<file path="config.mk">
export PLATFORM = ihp-sg13g2
export DESIGN_NAME = key_event_decoder
export DESIGN_NICKNAME = d
export VERILOG_FILES = /design/src/rtl/key_event_decoder.sv
export SDC_FILE = /design/constraint.sdc
export NUM_CORES = 1
export LEC_CHECK = 0
export CAP_MARGIN = 0
export CORE_ASPECT_RATIO = 1.1
export CORE_MARGIN = 25
export CORE_UTILIZATION = 60
export DETAILED_ROUTE_END_ITERATION = 16
export DONT_BUFFER_PORTS = 1
export GPL_TIMING_DRIVEN = 0
export PLACE_DENSITY = 0.79
export RECOVER_POWER = 50
export SLEW_MARGIN = 40
export SYNTH_ARGS = -nofsm -noshare
export SYNTH_HDL_FRONTEND = slang
export SYNTH_SLANG_ARGS = --single-unit
export TNS_END_PERCENT = 1
</file>
<file path="constraint.sdc">
create_clock -name sys_clk -period 2 [get_ports sys_clk]
set_clock_uncertainty 0.15 [all_clocks]
set_input_delay 0 -clock sys_clk [delete_from_list [all_inputs] [get_ports sys_clk]]
set_output_delay 0 -clock sys_clk [all_outputs]
set_load 0.05 [all_outputs]
</file>
<file path="src/rtl/key_event_decoder.sv">
// rtl/key_event_decoder.sv - classifies debounced presses as short/long, with optional auto-repeat
// Optional feature macro: KEY_AUTO_REPEAT_EN compiles in rep_cnt and repeat_press generation.
module key_event_decoder #(
   parameter logic [19:0] REL_CNT_MAX    = 20'd999_999,
   parameter logic [25:0] LONG_CNT_MAX   = 26'd49_999_999,
   parameter logic [23:0] REPEAT_CNT_MAX = 24'd9_999_999
) (
   input  logic sys_clk,
   input  logic sys_rst_n,
   input  logic button_in,
   input  logic key_flag,
   output logic short_press,
   output logic long_press,
   output logic repeat_press,
   output logic key_hold
);

   typedef enum logic [1:0] {
      IDLE    = 2'd0,
      PRESSED = 2'd1,
      LONG    = 2'd2
   } state_t;

   state_t      state, state_nxt;
   logic        btn_m, btn_s;
   logic [19:0] rel_cnt, rel_cnt_nxt;
   logic [25:0] hold_cnt, hold_cnt_nxt;
   logic        short_nxt, long_nxt, repeat_nxt;
   logic        rel_done;

   // button_in is asynchronous to sys_clk; idle level is released (1)
   always_ff @(posedge sys_clk or negedge sys_rst_n) begin
      if (!sys_rst_n) begin
         btn_m <= 1'b1;
         btn_s <= 1'b1;
      end else begin
         btn_m <= button_in;
         btn_s <= btn_m;
      end
   end

   assign rel_done = btn_s && (rel_cnt == REL_CNT_MAX);

   always_comb begin
      state_nxt    = state;
      hold_cnt_nxt = hold_cnt;
      rel_cnt_nxt  = rel_cnt;
      short_nxt    = 1'b0;
      long_nxt     = 1'b0;
      case (state)
         IDLE: begin
            if (key_flag) begin
               state_nxt    = PRESSED;
               hold_cnt_nxt = '0;
               rel_cnt_nxt  = '0;
            end
         end
         PRESSED: begin
            hold_cnt_nxt = hold_cnt + 26'd1;
            rel_cnt_nxt  = btn_s ? rel_cnt + 20'd1 : '0;
            // release wins a tie with the long threshold
            if (rel_done) begin
               state_nxt = IDLE;
               short_nxt = 1'b1;
            end else if (hold_cnt == LONG_CNT_MAX) begin
               state_nxt = LONG;
               long_nxt  = 1'b1;
            end
         end
         LONG: begin
            rel_cnt_nxt = btn_s ? rel_cnt + 20'd1 : '0;
            if (rel_done) begin
               state_nxt = IDLE;
            end
         end
         default: state_nxt = IDLE;
      endcase
   end

`ifdef KEY_AUTO_REPEAT_EN
   logic [23:0] rep_cnt, rep_cnt_nxt;

   always_comb begin
      rep_cnt_nxt = rep_cnt;
      repeat_nxt  = 1'b0;
      if (long_nxt) begin
         rep_cnt_nxt = '0;
      end else if (state == LONG) begin
         if (rep_cnt == REPEAT_CNT_MAX) begin
            rep_cnt_nxt = '0;
            // no repeat on the cycle the release is confirmed
            repeat_nxt  = !rel_done;
         end else begin
            rep_cnt_nxt = rep_cnt + 24'd1;
         end
      end
   end

   always_ff @(posedge sys_clk or negedge sys_rst_n) begin
      if (!sys_rst_n) begin
         rep_cnt <= '0;
      end else begin
         rep_cnt <= rep_cnt_nxt;
      end
   end
`else
   assign repeat_nxt = 1'b0;
`endif

   always_ff @(posedge sys_clk or negedge sys_rst_n) begin
      if (!sys_rst_n) begin
         state        <= IDLE;
         hold_cnt     <= '0;
         rel_cnt      <= '0;
         short_press  <= 1'b0;
         long_press   <= 1'b0;
         repeat_press <= 1'b0;
         key_hold     <= 1'b0;
      end else begin
         state        <= state_nxt;
         hold_cnt     <= hold_cnt_nxt;
         rel_cnt      <= rel_cnt_nxt;
         short_press  <= short_nxt;
         long_press   <= long_nxt;
         repeat_press <= repeat_nxt;
         key_hold     <= (state_nxt != IDLE);
      end
   end

endmodule

</file>
# After elaboration in Yosys (flattened, before gate mapping)
# Cells that the tools add are included.
# word_totals
regBits	53
elab_cells	38
output_inout_bits	4
# op_classes
add_sub_neg	2
n_reduce_logical	8
n_eq_ne	5
muxes	15
# op_table
operator	count
$pmux 26 s2	1
$mux 20	2
$pmux 20 s2	1
$add 26x1->26 const B	1
$eq 26x26->1 const B	1
$mux 26	1
$add 20x1->20 const B	1
$eq 20x20->1 const B	1
$mux 2	4
$pmux 2 s3	1
$reduce_bool 2->1	3
$mux 1	5
$reduce_and 2->1	2
$eq 2x1->1 const B	1
$eq 2x2->1 const B	1
$logic_not 2->1	1
$ne 2x2->1 const B	1
$reduce_or 2->1	1
$logic_and 1x1->1	1

# Longest topological paths before layout
# depth
ltp_word	5
depth_mapped	7
depth_no_buf	5

# Worst setup path after synthesis
# OpenSTA, ideal clock, no wires.
# synth_timing
path_type	reg-to-reg
from	register hold_cnt[2]
to	register hold_cnt[23]
t_arrival_ps	1086
path_stages_with_launch	6
required_ps	1731
setup_slack_ps	646
path_buffers	0
period_less_slack_ps	1354
path_cell_list	dfrbpq_1 nand4_1 nor4_2 nand4_1 a21o_1 a21o_1
# synth_between
elab_chain_cells	2
# synth_lines
item	line_no	text
from (decl)	27	logic [25:0] hold_cnt, hold_cnt_nxt;
from (signal assigned)	121	hold_cnt <= hold_cnt_nxt;
$add 26x1->26	59	hold_cnt_nxt = hold_cnt + 26'd1;
$pmux 26 s2	50	case (state)
# No other way between the ends.
# A chain may end at the register's enable or synchronous reset.

# Final worst setup path
# layout_timing
from	register hold_cnt[2]
to	register hold_cnt[20]
# The elaborated chain is that of the path after synthesis.

==> impl_metrics.py <==
metrics = {
    "status": {
        "status": "completed",
    },
    "routing": {
        "wl_per_cell_um": 24.8,
        "post-route-drc-count": 0,
        "routed-via-count": 2310,
        "firstDrtPassIters": 4,
        "drt-vias-per-instance": 6.81,
        "drt_iter0_drc": 186,
        "routed_wl_um": 8420,
        "detail-route-antenna-nets": 0,
    },
    "yosys": {
        "synthFlopType": "dfrbpq_1",
        "synth_warnings": 1,
        "ys_seq_area_share_pct": 51.3,
        "syn_avg_cell_area_sq_um": 16.5,
        "postSynthCellCount": 306,
        "synthesis.area_sq_um": 5060,
        "syn_nets": 310,
        "ys_ff_latch": 53,
        "synth.distinct_cells": 30,
    },
    "worst_hold_path": {
        "hp-start": "key_flag",
        "hold_depth": 5,
        "hold_class": "primary input to flop",
        "holdPathEnd": "rel_cnt[16]$_DFFE_PN0P_",
    },
    "floorplan": {
        "dieArea_sq_um": 20100,
        "rows": 25,
        "core_sq_um": 8210,
        "tap_cells": 0,
        "die_w_um": 138,
        "start_util_pct": 61.6,
        "die_h_um": 146,
        "num_io_pins": 8,
    },
    "grt": {
        "grt_max_degree": 54,
        "grt_overflow": 0,
        "grt_pass1_vias": 2185,
        "track_usage_pct": 5.78,
        "grt_pass1_wl_um": 13600,
        "grt_antenna_before_repair": 0,
    },
    "worst_setup_path": {
        "crit_type": "flop to flop",
        "r2r_slack_ns": 0.32,
        "worstPathMaxFanout": 8,
        "worstReg2RegStart": "hold_cnt[2]$_DFFE_PN0P_",
        "r2r-end": "hold_cnt[20]$_DFFE_PN0P_",
        "crit_path_end_kind": "flop",
        "reg2reg_depth": 7,
        "crit_path_start_kind": "flop",
        "cp-startpoint": "hold_cnt[2]$_DFFE_PN0P_",
        "crit_arrival_ns": 1.65,
        "required_ns": 1.97,
    },
    "cts": {
        "cts.htree.levels": 3,
        "cts_made_buffers": 9,
        "insertion_delay_ns": 0.24,
        "cts_hold_buffers": 3,
        "postCtsSetupRepairBufs": 0,
        "cts_root_buf": "buf_4",
        "cts.repair.resized": 0,
        "clock_sinks": 53,
        "cts_tree": "done",
        "clk_pin_slew_ns": 0.05,
        "clk_path_buf_depth": 2,
    },
    "timing": {
        "slew_headroom_pct": 85.0,
        "rsz0062_at_grt": "no",
        "fin_crit_ns": 1.68,
        "final_max_slew_viol_count": 0,
        "finalHoldViolCount": 0,
        "setup_viol": 0,
        "max_freq_ghz": 0.596,
        "drv_fanout": 0,
        "fin_crit_sh_pct": 83.9,
        "whs_ns": 0.0241,
        "tightest_slew_ns": 0.376,
        "finalSetupTns_ns": 0,
    },
    "final_layout": {
        "layout-drive-gt1-share_pct": 5.31,
        "nFillCells": 412,
        "n_antenna_cell": 0,
        "nets": 342,
        "area_growth_pct": 6.45,
    },
    "power": {
        "leakage_nw": 197,
        "power_density_nw_per_um2": 357,
        "power.total_mw": 1.92,
        "peakVddDrop_mv": 2.26,
    },
    "placed_design": {
        "post-dp-hpwl_um": 5860,
        "gp_congestion": 0.461,
        "portBuffers": 0,
    },
    "run": {
        "maxCapViolCount": 0,
    },
}
## Yosys cell counts (8+ instances only)
library cell | number | area, sq um
inv_1 | 13 | 70.8
a21oi_1 | 13 | 118
nand3_1 | 19 | 172
xnor2_1 | 8 | 116
dfrbpq_1 | 53 | 2600
nand4_1 | 19 | 207
nor3_1 | 12 | 109
xor2_1 | 18 | 261
a21o_1 | 9 | 114
buf_1 | 9 | 65.3
and2_1 | 8 | 72.6
o21ai_1 | 17 | 154
nor2_1 | 39 | 283
nand2_1 | 26 | 189
## kinds of logic after synthesis
kind of cell | synth area share [%]
compound gates | 8.28
xor+xnor | 7.46
buf+inv | 3.05
flops | 51.3
mux | 0.359
other cells | 0.143
simple gates | 29.4
## state kept, by name (all words and copies together) (netlist names)
signal,count
btn_m,1
hold_cnt,26
state,2
btn_s,1
long_press,1
key_hold,1
rel_cnt,20
short_press,1
## per-stage QoR
| step | std cells | setup WS, ns | utilization [%] | area [sq um] |
|---|---|---|---|---|
| floorplan | 306 | 0.646 | - | 5060 |
| global placement | 306 | 0.466 | 61.6 | 5060 |
| detailed placement | 315 | 0.393 | 62.4 | 5130 |
| CTS | 330 | 0.303 | 64.8 | 5320 |
| global route | 339 | 0.220 | 65.6 | 5390 |
| finish | 339 | 0.321 | 65.6 | 5390 |
## cell type report
cell class                      count  area, sq um  share of cell area [%]
Sequential cell                    53         2600                    48.2
Timing Repair Buffer               21          180                    3.33
Clock buffer                        9          131                    2.43
Tie cell                            1         7.26                   0.135
Multi-Input combinational cell    228         2300                    42.7
Buffer                             11         83.5                    1.55
Clock inverter                      3         16.3                   0.303
Inverter                           13         70.8                    1.31
## layout by cell type, fill, tap and decap left out, types with 12 or more instances in the layout
master,synthesis,layout
xor2_1,18,18
dfrbpq_1,53,53
nor2_1,39,39
nor3_1,12,12
inv_1,13,16
o21ai_1,17,17
nand3_1,19,19
a21oi_1,13,13
nand4_1,19,19
nand2_1,26,26
buf_1,9,27
## power by group
part           switching (mW)  internal [mW]  total [mW]
combinational          0.0391         0.0279      0.0670
sequential             0.0207           1.44        1.46
clock                   0.225          0.170       0.396
total                   0.285           1.64        1.92
## routing by layer
layer   wire [um]  share of wire, %  vias up  global-route usage (%)
Metal5          0                 0        -                       0
Metal4        508               6.0        0                       0
Metal3       3200                38       84                    7.40
Metal2       4720                56     1047                    16.9
Metal1          -                 -     1179                       -
## worst max-delay path: stages, from the launching register on
cell	delay, ns
dfrbpq_1	0.22
nand4_1	0.31
nor3_2	0.19
buf_2	0.13
buf_1	0.15
nand3_1	0.15
a21o_1	0.15
a21o_1	0.11
## worst max path at each step
| stage | depth (start not counted) | end | slack, ns |
|---|---|---|---|
| floorplan | 5 | hold_cnt[23]$_DFFE_PN0P_ | 0.65 |
| global placement | 5 | hold_cnt[18]$_DFFE_PN0P_ | 0.47 |
| detailed placement | 7 | hold_cnt[20]$_DFFE_PN0P_ | 0.39 |
| CTS | 1 | hold_cnt[25]$_DFFE_PN0P_ | 0.30 |
| global route | 7 | hold_cnt[20]$_DFFE_PN0P_ | 0.22 |
| finish | 7 | hold_cnt[20]$_DFFE_PN0P_ | 0.32 |
No activity file was read; power rests on OpenSTA's default activity.
